### src/rtl/tick_scheduler.sv
// tick_scheduler: shares the divider tick among NUM_REQ job slots.
// Optional TICK_SCHED_FIXED_PRIO_EN selects fixed-priority arbitration.
module tick_scheduler #(
  parameter int NUM_REQ = 4,
  parameter int CNT_W   = 8
) (
  input  logic                     i_clk,
  input  logic                     i_reset,
  input  logic                     i_tick,
  input  logic [NUM_REQ-1:0]       i_req_valid,
  input  logic [NUM_REQ*CNT_W-1:0] i_req_len,
  output logic [NUM_REQ-1:0]       o_req_ready,
  output logic [NUM_REQ-1:0]       o_busy,
  output logic [NUM_REQ-1:0]       o_grant,
  output logic [NUM_REQ-1:0]       o_done,
  output logic                     o_div_ready
);

  localparam int PTR_W = (NUM_REQ > 1) ? $clog2(NUM_REQ) : 1;

  localparam logic [0:0] S_IDLE   = 1'b0;
  localparam logic [0:0] S_ACTIVE = 1'b1;

  logic [0:0]         st_q    [NUM_REQ];
  logic [CNT_W-1:0]   rem_q   [NUM_REQ];
  logic [NUM_REQ-1:0] grant_q;
  logic [NUM_REQ-1:0] done_q;
  logic               div_q;

  logic [NUM_REQ-1:0] active;
  logic [NUM_REQ-1:0] accept;
  logic [NUM_REQ-1:0] len_zero;
  logic [NUM_REQ-1:0] last;
  logic [NUM_REQ-1:0] tick_win;
  logic               win_any;
  logic [PTR_W-1:0]   win_idx;

  // Decode slot state into flat vectors and qualify handshakes
  always_comb begin
    active   = '0;
    accept   = '0;
    len_zero = '0;
    last     = '0;
    for (int i = 0; i < NUM_REQ; i++) begin
      active[i]   = (st_q[i] == S_ACTIVE);
      len_zero[i] = (i_req_len[i*CNT_W +: CNT_W] == '0);
      accept[i]   = i_req_valid[i] & ~active[i];
      last[i]     = tick_win[i] &
                    (rem_q[i] == CNT_W'(1));
    end
  end

`ifdef TICK_SCHED_FIXED_PRIO_EN

  // Lowest-index active slot takes the tick
  always_comb begin
    win_any = 1'b0;
    win_idx = '0;
    for (int i = NUM_REQ - 1; i >= 0; i--) begin
      if (active[i]) begin
        win_any = 1'b1;
        win_idx = PTR_W'(i);
      end
    end
  end

`else

  logic [PTR_W-1:0] ptr_q;
  logic [PTR_W:0]   sum;
  logic [PTR_W-1:0] idx;

  // Search upward from ptr, wrapping, for the first active slot
  always_comb begin
    win_any = 1'b0;
    win_idx = '0;
    sum     = '0;
    idx     = '0;
    for (int k = 0; k < NUM_REQ; k++) begin
      sum = {1'b0, ptr_q} + (PTR_W+1)'(k);
      if (sum >= (PTR_W+1)'(NUM_REQ))
        sum = sum - (PTR_W+1)'(NUM_REQ);
      idx = sum[PTR_W-1:0];
      if (!win_any && active[idx]) begin
        win_any = 1'b1;
        win_idx = idx;
      end
    end
  end

  // Rotate pointer past each winner; dropped ticks leave it alone
  always_ff @(posedge i_clk) begin
    if (i_reset) begin
      ptr_q <= '0;
    end else if (i_tick && win_any) begin
      if (win_idx == PTR_W'(NUM_REQ - 1))
        ptr_q <= '0;
      else
        ptr_q <= win_idx + PTR_W'(1);
    end
  end

`endif

  // One-hot tick owner for this cycle, empty when no tick or no job
  always_comb begin
    tick_win = '0;
    if (i_tick && win_any)
      tick_win = NUM_REQ'(1) << win_idx;
  end

  // Per-slot job state: load on accept, count down on granted ticks
  always_ff @(posedge i_clk) begin
    if (i_reset) begin
      for (int i = 0; i < NUM_REQ; i++) begin
        st_q[i]  <= S_IDLE;
        rem_q[i] <= '0;
      end
    end else begin
      for (int i = 0; i < NUM_REQ; i++) begin
        if (accept[i] && !len_zero[i]) begin
          st_q[i]  <= S_ACTIVE;
          rem_q[i] <= i_req_len[i*CNT_W +: CNT_W];
        end else if (tick_win[i]) begin
          rem_q[i] <= rem_q[i] - CNT_W'(1);
          if (last[i])
            st_q[i] <= S_IDLE;
        end
      end
    end
  end

  // Registered grant/done strobes and sticky divider enable
  always_ff @(posedge i_clk) begin
    if (i_reset) begin
      grant_q <= '0;
      done_q  <= '0;
      div_q   <= 1'b0;
    end else begin
      grant_q <= tick_win;
      done_q  <= last | (accept & len_zero);
      if (|accept)
        div_q <= 1'b1;
    end
  end

  assign o_req_ready = ~active;
  assign o_busy      = active;
  assign o_grant     = grant_q;
  assign o_done      = done_q;
  assign o_div_ready = div_q;

endmodule
### config.mk
export PLATFORM = asap7
export DESIGN_NAME = tick_scheduler
export DESIGN_NICKNAME = d
export VERILOG_FILES = /design/src/rtl/tick_scheduler.sv
export SDC_FILE = /design/constraint.sdc
export NUM_CORES = 1
export LEC_CHECK = 0
export BUFFER_PORTS_ARGS = -buffer_cell BUFx4_ASAP7_75t_R
export CORE_UTILIZATION = 40
export CORNER = BC
export CTS_CLUSTER_SIZE = 12
export DETAILED_ROUTE_END_ITERATION = 10
export PLACE_DENSITY_LB_ADDON = 0.05
export REMOVE_ABC_BUFFERS = 1
export SYNTH_ARGS = -nofsm -noshare
export SYNTH_HDL_FRONTEND = slang
export SYNTH_SLANG_ARGS = --single-unit
### constraint.sdc
# times in ps, capacitances in fF
create_clock -name i_clk -period 190 [get_ports i_clk]
set_input_delay 38 -clock i_clk [delete_from_list [all_inputs] [get_ports i_clk]]
set_output_delay 38 -clock i_clk [all_outputs]
set_load 5 [all_outputs]
* Word level (Yosys, flattened, before mapping)
Memory sizes are Yosys's and may differ from the RTL's.
Cells that the tools add are included.
** Operators by class
- Magnitude comparators :: 8
- Bitwise operators :: 31
- Shifts and indexed selects :: 1
- Equality and inequality tests :: 5
- Divide/modulo/power cells :: 0
- Reduce and logical (&&, ||, !) cells :: 20
- Multipliers :: 0
- Multiplexer cells :: 88
- Add/sub/neg operators :: 12
** Operator list (count)
- 1-bit two-way mux :: 66
- 8-bit two-way mux :: 8
- 8-bit by 1-bit equality test with 1-bit output, second input constant :: 4
- 8-bit logical NOT :: 4
- 8-bit by 1-bit subtractor with 8-bit output, second input constant :: 4
- 2-bit two-way mux :: 9
- 1-bit OR :: 16
- 2-bit by 3-bit < comparator with 1-bit output, second input constant :: 4
- 3-bit >= comparator, second input constant :: 3
- 1-bit bitwise AND :: 8
- 1-bit binary-select mux with 2-bit select :: 4
- 1-bit logical AND :: 8
- 2-bit by 1-bit subtractor with 2-bit output, second input constant :: 4
- 1-bit logical NOT :: 7
- 2-bit by 2-bit adder with 3-bit output, second input constant :: 2
- 4-bit bitwise AND :: 1
- 4-bit two-way mux :: 1
- 1-bit NOT :: 4
- 4-bit NOT :: 1
- 4-bit OR :: 1
- 4-bit OR reduction :: 1
- 1-bit by 2-bit << shifter with 4-bit output, first input constant :: 1
- 2-bit by 1-bit adder with 3-bit output, second input constant :: 1
- 2-bit by 3-bit >= comparator with 1-bit output, second input constant :: 1
- other kinds (2) :: 2
** Word-level totals
- Logic and storage cells :: 171
- Bits of input ports :: 39
- Bits in latches :: 0
- Output and inout port bits :: 17
- Bits in writable memories :: 36
- Register bits :: 11
- Memory bits (read-only) :: 0
- Memories :: 2
** Memories
- rem_q :: words 4, bits a word 8, read ports 4, clocked after memory_dff 0, write ports 4, RTL line 25 : logic [CNT_W-1:0] rem_q [NUM_REQ];
- st_q :: words 4, bits a word 1, read ports 4, clocked after memory_dff 0, write ports 4, RTL line 24 : logic [0:0] st_q [NUM_REQ];

* Depth between registers and ports, before layout
Gate-level depths: netlist of run 1.
- Depth after elaboration :: 23
- Gate-level depth with buffers :: 9
- Mapped depth without buffers :: 6

* Worst setup path after synthesis of run 1
Ideal clock, no wire load.
- Path kind :: register to register
- Start point :: memory st_q[0]
- End point :: memory rem_q[3][6]
- Slack :: -44.6 ps
- Period minus slack after synthesis :: 234.6 ps
- Path buffers :: 2
- Arrival time :: 219.6 ps
- Data required time :: 175.0 ps
- Cell stages (with the launch flop) :: 9
- Path through :: DFFHQNx1 BUFx6f NAND2x2 OA211x2 AOI221x1 AND4x2 BUFx6f AO32x1 AO21x2
** RTL lines (RTL line)
- start: declaration :: 24
- end: declaration :: 25

==> impl_metrics.toml, run 1 <==
[die]
fp-row-count = 36
initial_utilization = 0.4081
floorplan.die.width_um = 11.84
total_core_area_um2 = 95.00
io-pin-count = 56
die_height_um = 11.84
fp.dieArea_um2 = 140.3

[synthesis]
seq_area_frac_synth = 0.3535
netlist_instances = 310
synth_top_cells_by_area = "DFFHQNx1_ASAP7_75t_R, AO21x1_ASAP7_75t_R, INVx1_ASAP7_75t_R, AO32x1_ASAP7_75t_R, NAND2x1_ASAP7_75t_R"
synth.largest_area_cell = "DFFHQNx1_ASAP7_75t_R"
yosysMostFrequentCell = "INVx1_ASAP7_75t_R"
synthesis.area_um2 = 38.77
async_reset_ff_frac = 0
synthesis.area_per_instance_um2 = 0.1251
yosys.area.top_type_share = 0.3535
yosysWarnings = 1
synth.cells.most_frequent = "INVx1_ASAP7_75t_R, DFFHQNx1_ASAP7_75t_R, AO21x1_ASAP7_75t_R"
ys_types = 32
yosys_most_used_dff = "DFFHQNx1_ASAP7_75t_R"
ys_ff_latch = 47

[clocking]
h-tree-depth = 2
cts_buffer_depth = 2
clock_tree_from_tritoncts = "done"
clock_sink_count = 47
clock_root_buffer_master = "BUFx2_ASAP7_75t_R"
clock_latency_on_the_worst_skew_pair_ps = 42
cts_hold_buffers = 0
clk_pin_slew_ps = 36
cts_buffers = 5

[layout]
antennaDiodeCount = 0
finish.instance_area_um2 = 53.35
synthToLayoutAreaGrowth_pct = 37.61
num-fill-cells = 562
finish.net_count = 465
final_layout_size_suffix_gt1_frac = 0.4637
fin_util = 0.5615

[timing]
grt_setup_unrepaired = "true"
hold_slack_ps = 13.70
final.min_clock_period_ps = 213.4
final_critical_path_setup_slack_ps = -23.45
actual_slew_at_the_worst_max_slew_pin_ps = 52.24
hold_violations = 0
finClkSkew_ps = 4.066
fin_crit_sh = 1.123
final-setup-viol-count = 43
max_clock_freq_ghz = 4.685
max_slew_margin = 0.8367
slew_viol_final = 0

[routing]
post_drt_wl_per_cell_um = 1.784
top_signal_layer_used = "M5"
final_antenna_net_count = 0
firstDrtPassIters = 4
drt-vias-per-instance = 6.591
m4_wirelength_um = 92
drc = 0
wl_m2_um = 356
detailed_router_s_first_iteration_violation_count = 84
sum_of_m3_wire_segment_lengths_after_detailed_routing_um = 415
drt_wl_total_um = 890
via_count = 3289

[power]
combinationalPowerShare = 0.439
internal_power_uw = 902.0
power.switching_fraction = 0.3262
worst_ir_drop_vdd_mv = 9.310
power.switching_uw = 436.8
power.sequential.fraction = 0.367
power_density_mw_per_mm2 = 25100
p_leak_nw = 35.35
power_frac_clock = 0.194

[placed_design]
number_of_buffer_cells_added_on_primary_ports = 55
placement.cell_area_um2 = 49.41
place_congestion = 0.5269
dpl.hpwl_um = 641

[global_route]
global_route.usage.total = 0.07906
vias_in_the_first_global_route = 3230
grt.overflow.total = 0
global_route_wire_length_before_repair_um = 1438
grt_start_max_net_pins = 16

[setup_path]
worst_setup_path_start_kind = "flip-flop"
critPathKind = "reg -> reg"
top_fanout_value_on_the_critical_path = 8
critPathCaptureType = "flip-flop"
timing.critical_path.required_ps = 236
cp_data_arrival_time_ps = 259

[job]
timing.max_cap.violations = 0

[run_status]
status = "finished, violations left"
failed_checks = "setup timing"

[worst_hold_path]
worst_hold_path_type = "in -> reg"
-- sequential cells by signal, summed over array words and instances (netlist names) --
| register | cells |
|---|---|
| st_q | 4 |
| o_grant | 4 |
| rem_q | 32 |
| o_div_ready | 1 |
| ptr_q | 2 |
| o_done | 4 |
-- logic make-up after synthesis --
logic type                after synthesis  share of synthesized area
and+or+nand+nor                        82                     0.2016
xor gates and xnor gates                6                    0.02482
buffers and inverters                  73                     0.1098
AOI/OAI and AO/OA                     102                     0.3103
DFF                                    47                     0.3535
-- layer usage --
layer,GRT usage,vias to the layer above
M1,-,1361
M5,0.01566,0
M3,0.1570,193
M2,0.1845,1705
M6,0,0
M7,0,-
M4,0.02792,30
-- cell usage in the layout (no fill, tap or decap), types with 2 or more instances in the layout --
cell type,synthesis,routed
AO222x2_ASAP7_75t_R,7,7
AND4x1_ASAP7_75t_R,8,8
AND4x2_ASAP7_75t_R,4,6
BUFx4f_ASAP7_75t_R,0,3
AO21x2_ASAP7_75t_R,10,10
NAND2x2_ASAP7_75t_R,1,2
XNOR2x2_ASAP7_75t_R,6,6
OR5x1_ASAP7_75t_R,4,4
AOI21x1_ASAP7_75t_R,6,6
AND5x1_ASAP7_75t_R,4,3
DFFHQNx1_ASAP7_75t_R,47,45
AO221x1_ASAP7_75t_R,7,6
OAI21x1_ASAP7_75t_R,3,3
NAND2x1_ASAP7_75t_R,18,17
INVx1_ASAP7_75t_R,53,52
AOI221x1_ASAP7_75t_R,2,2
INVx2_ASAP7_75t_R,3,3
AO21x1_ASAP7_75t_R,31,31
OA211x2_ASAP7_75t_R,3,3
AO32x1_ASAP7_75t_R,18,18
AND3x1_ASAP7_75t_R,13,13
AND2x2_ASAP7_75t_R,9,8
OR4x1_ASAP7_75t_R,7,7
BUFx3_ASAP7_75t_R,1,56
BUFx6f_ASAP7_75t_R,7,13
OA31x2_ASAP7_75t_R,4,5
AOI22x1_ASAP7_75t_R,2,2
DFFHQNx2_ASAP7_75t_R,0,2
BUFx2_ASAP7_75t_R,9,5
OA21x2_ASAP7_75t_R,7,7
NOR2x1_ASAP7_75t_R,12,11
BUFx4_ASAP7_75t_R,0,52
-- worst max-delay path: stages (launching register included) --
cell and delay (ps):
DFFHQNx2_ASAP7_75t_R 56, NAND2x2_ASAP7_75t_R 7, OA211x2_ASAP7_75t_R 29, AO221x2_ASAP7_75t_R 33, BUFx6f_ASAP7_75t_R 18, OA31x2_ASAP7_75t_R 25, AO21x1_ASAP7_75t_R 19, AO222x2_ASAP7_75t_R 27
-- power groups by stage --
stage / Clock (mW) / Combinational (mW) / Sequential (mW)
final: 0.259 / 0.588 / 0.492
after global routing: 0.271 / 0.611 / 0.496
after CTS: 0.264 / 0.572 / 0.491
after detailed placement: 0 / 0.514 / 0.505
after global placement: 0 / 0.513 / 0.505
after floorplan: 0 / 0.322 / 0.519
-- path summary, 6_finish.rpt --
kind                                                 from                   endpoint  slack (ps)  cells past startpoint
worst min register to register  rem_q[0][6]$_SDFFCE_PN0P_  rem_q[0][6]$_SDFFCE_PN0P_          40                      1
worst min-delay path                        i_req_len[24]      rem_q[3][0]$_DFFE_PP_          14                      3
worst max register to register      ptr_q[1]$_SDFFE_PP0P_  rem_q[1][2]$_SDFFCE_PN0P_         -23                      7
worst max-delay path                ptr_q[1]$_SDFFE_PP0P_  rem_q[1][2]$_SDFFCE_PN0P_         -23                      7
-- stage by stage --
step                total power, mW  setup WS (ps)  std cells  TNS [ps]
CTS                           1.327         -21.25        496    -608.7
detailed placement            1.019         -29.70        473    -708.7
global route                  1.377         -29.41        499    -910.1
floorplan                    0.8403         -54.35        293     -1648
finish                        1.339         -23.45        499    -650.5
global placement              1.018         -26.87        473    -673.8
-- timing repair --
| item | in CTS | in global routing |
|---|---|---|
| resized for setup | 19 | 11 |
| cloned | 3 | 0 |
| endpoints found under the setup margin | 41 | 47 |
| pin swaps | 30 | 10 |
| endpoints found under the hold margin | 0 | 0 |
| setup buffers | 12 | 3 |
-- cell type report --
cell class	instances	area, µm²	area share
inverters	56	2.522	0.04728
clock buffers	7	0.9185	0.01722
flip-flops and latches	47	13.73	0.2574
repair buffers	123	12.33	0.2312
multi-input cells	193	21.64	0.4056
well taps	72	2.100	0.03936
clock inverters	1	0.1021	0.001913
No activity file was read; power rests on OpenSTA's default activity.
==> run 2: changes to the inputs <==
--- a/config.mk
+++ b/config.mk
@@ -6,7 +6,7 @@
 export NUM_CORES = 1
 export LEC_CHECK = 0
 export BUFFER_PORTS_ARGS = -buffer_cell BUFx4_ASAP7_75t_R
-export CORE_UTILIZATION = 40
+export CORE_UTILIZATION = 51
 export CORNER = BC
 export CTS_CLUSTER_SIZE = 12
 export DETAILED_ROUTE_END_ITERATION = 10
==> run 2 against run 1 <==
Effect of this change:
- clock power decreased by 22%
- sequential power down 1%
- highest routed layer unchanged
- critical path depth increased by 1
- global-route usage rose by 1.1 points
- the flow still finishes with violations (setup timing)
- critical path type unchanged
- register-to-register slack better by 2 ps
- core utilization increased by 15 points
- worst hold slack gained 0.93 ps
==> impl_metrics.toml, run 2 (synthesized netlist as in run 1, its figures left out) <==
[clocking]
clock_latency_on_the_worst_skew_pair_ps = 42
cts_buffers = 5
clock_sink_count = 47
h-tree-depth = 2
clock_tree_from_tritoncts = "done"
cts_buffer_depth = 2
clk_pin_slew_ps = 33
clock_root_buffer_master = "BUFx2_ASAP7_75t_R"

[timing]
slew_viol_final = 0
hold_slack_ps = 14.63
final-setup-viol-count = 38
hold_violations = 0
final_critical_path_setup_slack_ps = -21.33
actual_slew_at_the_worst_max_slew_pin_ps = 45.05
max_slew_margin = 0.8592
finClkSkew_ps = 4.736
final.min_clock_period_ps = 211.3
fin_crit_sh = 1.112
final.setup.tns_ps = -522.0
grt_setup_unrepaired = "true"
max_clock_freq_ghz = 4.732

[setup_path]
timing.rr.end = "rem_q[1][2]$_SDFFCE_PN0P_"
ff2ff_path_depth = 8
top_fanout_value_on_the_critical_path = 8
critPathCaptureType = "flip-flop"
critPathKind = "reg -> reg"
worst_setup_path_start_kind = "flip-flop"
timing.critical_path.required_ps = 235
r2r-start = "ptr_q[1]$_SDFFE_PP0P_"
crit_path_end = "rem_q[1][2]$_SDFFCE_PN0P_"
reg2reg_slack_ps = -21
cp_data_arrival_time_ps = 256
crit_path_start = "ptr_q[1]$_SDFFE_PP0P_"

[die]
initial_utilization = 0.5361
floorplan.die.width_um = 10.72
io-pin-count = 56
fp-row-count = 31
die_height_um = 10.72
total_core_area_um2 = 72.32
fp.dieArea_um2 = 114.9

[power]
p_leak_nw = 33.92
power.switching_fraction = 0.3324
worst_ir_drop_vdd_mv = 5.906
power.switching_uw = 412.6
power.sequential.fraction = 0.393
combinationalPowerShare = 0.444
power_frac_clock = 0.163
power_density_mw_per_mm2 = 24200
internal_power_uw = 828.8

[job]
timing.max_cap.violations = 0

[global_route]
vias_in_the_first_global_route = 3142
grt.overflow.total = 0
groute.layer.m4.usage = 0.02705
global_route_wire_length_before_repair_um = 1353
most_used_layer_global_route = "M2"
gr-usage-m2 = 0.2061
global_route.usage.total = 0.09052
grt_start_max_net_pins = 16
grtUsagem3 = 0.1780

[routing]
drt_wl_total_um = 811
post_drt_wl_per_cell_um = 1.697
m4_wirelength_um = 75
via_count = 3288
firstDrtPassIters = 2
sum_of_m3_wire_segment_lengths_after_detailed_routing_um = 383
drc = 0
detailed_router_s_first_iteration_violation_count = 98
wl_m2_um = 316
final_antenna_net_count = 0
drt-vias-per-instance = 6.879

[layout]
instances_no_fill = 478
finish.instance_area_um2 = 51.29
synthToLayoutAreaGrowth_pct = 32.31
registers.top_by_ff_count = "rem_q"
layout.cells.most_common = "BUFx4_ASAP7_75t_R"
final_layout_size_suffix_gt1_frac = 0.4423
antennaDiodeCount = 0
finish.net_count = 455
mostFrequentLayoutCells = "BUFx4_ASAP7_75t_R, INVx1_ASAP7_75t_R, BUFx3_ASAP7_75t_R, DFFHQNx1_ASAP7_75t_R, AO21x1_ASAP7_75t_R"
largest_register_ffs = 32
num-fill-cells = 389

[placed_design]
place_congestion = 0.5503
placement.cell_area_um2 = 48.80
number_of_buffer_cells_added_on_primary_ports = 55
dpl.hpwl_um = 621.7
number_of_instances_in_the_placed_design = 458

[run_status]
failed_checks = "setup timing"
status = "finished, violations left"

[worst_hold_path]
worst_hold_path_type = "in -> reg"
run 2: changes by cell type in the layout (fill, tap and decap cells not counted), sizes merged:
cell / delta
AND4: -2
BUF: -9
run 2: how the worst min path moves through the flow:
stage / startpoint / end / slack [ps] / depth (start not counted)
after floorplan: i_reset / o_done[3]$_SDFF_PP0_ / 34 / 1
after global placement: rem_q[0][6]$_SDFFCE_PN0P_ / rem_q[0][6]$_SDFFCE_PN0P_ / 37 / 1
after detailed placement: rem_q[0][6]$_SDFFCE_PN0P_ / rem_q[0][6]$_SDFFCE_PN0P_ / 38 / 1
after CTS: i_req_len[24] / rem_q[3][0]$_DFFE_PP_ / 14 / 3
after global routing: i_req_len[18] / rem_q[2][2]$_SDFFCE_PN0P_ / 13 / 2
final: i_req_len[24] / rem_q[3][0]$_DFFE_PP_ / 15 / 3
run 2: worst max-delay path: stages (launching register included):
cell and delay, ps:
DFFHQNx1_ASAP7_75t_R 43, BUFx6f_ASAP7_75t_R 16, NAND2x2_ASAP7_75t_R 5, OA211x2_ASAP7_75t_R 27, AO221x2_ASAP7_75t_R 33, BUFx6f_ASAP7_75t_R 16
OA31x2_ASAP7_75t_R 24, AO21x1_ASAP7_75t_R 19, AO222x2_ASAP7_75t_R 27
run 2: power groups by stage:
stage / Sequential [mW] / Clock, mW / Combinational [mW]
global route: 0.491 / 0.214 / 0.572
finish: 0.487 / 0.202 / 0.552
CTS: 0.487 / 0.204 / 0.542
global placement: 0.500 / 0 / 0.511
detailed placement: 0.500 / 0 / 0.515
floorplan: 0.519 / 0 / 0.322
run 2: layout make-up:
type | count | area [µm²] | area share
Multi-Input combinational cell | 191 | 21.11 | 0.4116
Sequential cell | 47 | 13.73 | 0.2678
Timing Repair Buffer | 115 | 11.43 | 0.2229
Inverter | 56 | 2.508 | 0.04889
Tap cell | 62 | 1.808 | 0.03525
Clock buffer | 6 | 0.5978 | 0.01165
Clock inverter | 1 | 0.1021 | 0.001990
run 2: metal layers:
metal | vias up | share of wire
M1 | 1334 | -
M2 | 1707 | 0.39
M3 | 214 | 0.47
M4 | 33 | 0.092
M5 | 0 | 0.044
M6 | 0 | 0
M7 | - | 0
run 2: what timing repair did:
item / CTS / global route
pin swaps: 13 / 12
cloned: 1 / 0
setup endpoints to repair: 39 / 42
setup buffers: 10 / 2
hold endpoints to repair: 0 / 0
hold buffers: 0 / 0
resized for setup: 11 / 5
run 2: through the flow:
stage / power, mW / worst slack, ps / utilization
after floorplan: 0.8403 / -54.35 / -
after global routing: 1.277 / -24.90 / 0.7093
final: 1.241 / -21.33 / 0.7093
after global placement: 1.012 / -26.63 / 0.6748
after detailed placement: 1.015 / -28.68 / 0.6748
after CTS: 1.233 / -18.64 / 0.7052
==> run 3: changes to the inputs <==
--- a/config.mk
+++ b/config.mk
@@ -5,13 +5,17 @@
 export SDC_FILE = /design/constraint.sdc
 export NUM_CORES = 1
 export LEC_CHECK = 0
+export ABC_AREA = 1
 export BUFFER_PORTS_ARGS = -buffer_cell BUFx4_ASAP7_75t_R
-export CORE_UTILIZATION = 51
+export CELL_PAD_IN_SITES_DETAIL_PLACEMENT = 1
+export CELL_PAD_IN_SITES_GLOBAL_PLACEMENT = 2
+export CORE_UTILIZATION = 33
 export CORNER = BC
 export CTS_CLUSTER_SIZE = 12
 export DETAILED_ROUTE_END_ITERATION = 10
 export PLACE_DENSITY_LB_ADDON = 0.05
 export REMOVE_ABC_BUFFERS = 1
+export SLEW_MARGIN = 40
 export SYNTH_ARGS = -nofsm -noshare
 export SYNTH_HDL_FRONTEND = slang
 export SYNTH_SLANG_ARGS = --single-unit
==> run 3 against run 2 <==
Effect of this change:
- the run still ends with setup timing unresolved
- worst hold slack worse by 7.1 ps
- highest routed layer unchanged
- die area up 82%
- area after synthesis up 32%
- critical endpoint is now rem_q[0][4]$_SDFFCE_PN0P_
==> impl_metrics.toml, run 3 <==
[run_status]
status = "finished, violations left"
failed_checks = "setup timing"

[setup_path]
critPathBufInv = 5
cp_data_arrival_time_ps = 288
top_fanout_value_on_the_critical_path = 7
timing.critical_path.slowest_stage_cell = "DFFHQNx1_ASAP7_75t_R"
crit_chain = "BUFx6f, INVx8, NAND2x2, BUFx6f, NAND3x1, NAND2x1, BUFx3, OAI21x1, NOR2x1, OAI21x1, BUFx3, NOR3x2, NOR2x1, OAI21x1"
crit_path_frequent_cell = "OAI21x1_ASAP7_75t_R"
critPathKind = "reg -> reg"
largest_stage_delay_worst_path_ps = 44
worst_setup_path_start_kind = "flip-flop"
crit_path_start = "ptr_q[0]$_SDFFE_PP0P_"
worst_path_dominant_cell_family = "simple AND/OR/NAND/NOR gates"
r2r-start = "ptr_q[0]$_SDFFE_PP0P_"
timing.critical_path.required_ps = 226
critPathCaptureType = "flip-flop"

[power]
power.sequential.fraction = 0.233
p_leak_nw = 49.14
worst_ir_drop_vdd_mv = 6.829
power.switching_mw = 1.200
power.switching_fraction = 0.4274
combinationalPowerShare = 0.681
power_density_mw_per_mm2 = 40670
internal_power_mw = 1.608
power_frac_clock = 0.086

[worst_hold_path]
worst_hold_path_type = "in -> reg"
timing.hold.worst.start = "i_reset"

[clocking]
clock_root_buffer_master = "BUFx4_ASAP7_75t_R"
clk_pin_slew_ps = 21
clock_sink_count = 47
clock_tree_from_tritoncts = "done"
cts_buffers = 5
clock_latency_on_the_worst_skew_pair_ps = 45
cts_buffer_depth = 2
h-tree-depth = 2

[layout]
num-fill-cells = 1036
area.sequential_um2 = 13.75
antennaDiodeCount = 0
finish.net_count = 602
mostFrequentLayoutCells = "BUFx3_ASAP7_75t_R, NAND2x1_ASAP7_75t_R, INVx1_ASAP7_75t_R, BUFx4_ASAP7_75t_R, DFFHQNx1_ASAP7_75t_R"
multiInputGateArea_um2 = 35.39
final_layout_size_suffix_gt1_frac = 0.4557
finish.instance_area_um2 = 69.04
registers.top_by_ff_count = "rem_q"
layout.cells.most_common = "BUFx3_ASAP7_75t_R"
synthToLayoutAreaGrowth_pct = 34.52
largest_register_ffs = 32

[routing]
post_drt_wl_per_cell_um = 1.749
firstDrtPassIters = 2
final_antenna_net_count = 0
detailed_router_s_first_iteration_violation_count = 18
drt-vias-per-instance = 5.838
drc = 0
via_count = 3818
drt_wl_total_um = 1144

[synthesis]
seq_area_frac_synth = 0.2670
post_synth_and_or_nand_nor_area_fraction = 0.4131
yosysWarnings = 1
yosys.area.top_type_share = 0.2670
synthesis.area_per_instance_um2 = 0.1188
synth_top_cells_by_area = "DFFHQNx1_ASAP7_75t_R, NAND2x1_ASAP7_75t_R, AOI21x1_ASAP7_75t_R, XOR2x2_ASAP7_75t_R, NOR2x1_ASAP7_75t_R"
ys_types = 31
synth-adder-area-share = 0
synth.cells.most_frequent = "NAND2x1_ASAP7_75t_R, INVx1_ASAP7_75t_R, DFFHQNx1_ASAP7_75t_R"
synthesis.area_um2 = 51.32
netlist_instances = 432
synth-xor-area-share = 0.08750
synth_comb_area_leader = "simple AND/OR/NAND/NOR gates"
synth_compound_area_frac = 0.1565
ys_ff_latch = 47
synth.largest_area_cell = "DFFHQNx1_ASAP7_75t_R"
yosys_most_used_dff = "DFFHQNx1_ASAP7_75t_R"
yosysMostFrequentCell = "NAND2x1_ASAP7_75t_R"
async_reset_ff_frac = 0

[die]
initial_utilization = 0.3401
floorplan.die.width_um = 14.47
fp.dieArea_um2 = 209.4
fp-row-count = 45
total_core_area_um2 = 150.9
io-pin-count = 56
die_height_um = 14.47

[global_route]
vias_in_the_first_global_route = 3977
grt.overflow.total = 0
grt_start_max_net_pins = 14
global_route_wire_length_before_repair_um = 1891
global_route.usage.total = 0.07098

[timing]
final_critical_path_setup_slack_ps = -61.75
actual_slew_at_the_worst_max_slew_pin_ps = 60.19
slew_viol_final = 0
max_slew_margin = 0.8119
final.setup.tns_ps = -2479
max_clock_freq_ghz = 3.972
final.min_clock_period_ps = 251.8
fin_crit_sh = 1.325
hold_violations = 0
final-setup-viol-count = 46
finClkSkew_ps = 2.995
grt_setup_unrepaired = "true"

[job]
timing.max_cap.violations = 0

[placed_design]
detailedPlace.worstSlack_ps = -67.99
dpl.hpwl_um = 933.6
place_congestion = 0.5435
number_of_buffer_cells_added_on_primary_ports = 55
placement.cell_area_um2 = 64.88
run 3: cell count changes after synthesis, moves of 19 or more:
cell                 previous run  this run
NOR2x1_ASAP7_75t_R             12        39
XOR2x2_ASAP7_75t_R              0        22
AOI21x1_ASAP7_75t_R             6        35
AO21x1_ASAP7_75t_R             31         5
OAI21x1_ASAP7_75t_R             3        22
NAND2x1_ASAP7_75t_R            18        78
run 3: layer usage:
layer	vias to the layer above	wire length, µm	GRT usage
M3	111	544	0.1382
M7	-	0	0
M6	0	0	0
M4	39	52	0.01943
M5	0	42	0.02161
M2	2047	504	0.1657
M1	1621	-	-
run 3: power groups by stage:
stage | combinational [mW] | sequential (mW) | clock (mW)
after floorplan | 1.27 | 0.693 | 0
after global placement | 1.77 | 0.668 | 0
after detailed placement | 1.78 | 0.668 | 0
after CTS | 1.87 | 0.654 | 0.247
after global routing | 2.00 | 0.663 | 0.259
final | 1.91 | 0.654 | 0.241
run 3: timing repair:
action	4_1_cts	5_1_grt
pin swaps	18	21
setup buffers	7	5
gates resized for setup	28	21
cloned	3	0
hold buffers	0	0
setup endpoints to repair	49	50
run 3: logic make-up (layout without fill, tap and decap cells):
kind of cell / Yosys count / in the layout
and+or+nand+nor: 214 / 216
AOI/OAI and AO/OA: 69 / 69
buffers and inverters: 74 / 204
xor gates and xnor gates: 28 / 28
DFF: 47 / 47
run 3: cell type report:
type                       count  share of cell area
clock buffer                   8             0.01288
inverter                      64             0.04414
tap                           90             0.03801
multi-input combinational    313              0.5126
sequential                    47              0.1992
timing repair buffer         132              0.1932
run 3: final timing paths:
check                           depth (start not counted)  slack (ps)                         to
worst max-delay path                                   14         -62  rem_q[0][4]$_SDFFCE_PN0P_
worst min-delay path                                    2           8       o_done[1]$_SDFF_PP0_
worst max register to register                         14         -62  rem_q[0][4]$_SDFFCE_PN0P_
worst min register to register                          2          47   o_div_ready$_SDFFE_PP0P_
run 3: per-stage QoR:
stage / util / instances / hold slack, ps / total power, mW
global route: 0.4575 / 654 / 5.547 / 2.920
CTS: 0.4496 / 650 / 6.049 / 2.771
detailed placement: 0.4300 / 633 / 46.72 / 2.446
global placement: 0.4300 / 633 / 46.11 / 2.433
finish: 0.4575 / 654 / 7.560 / 2.808
floorplan: - / 422 / 32.73 / 1.968
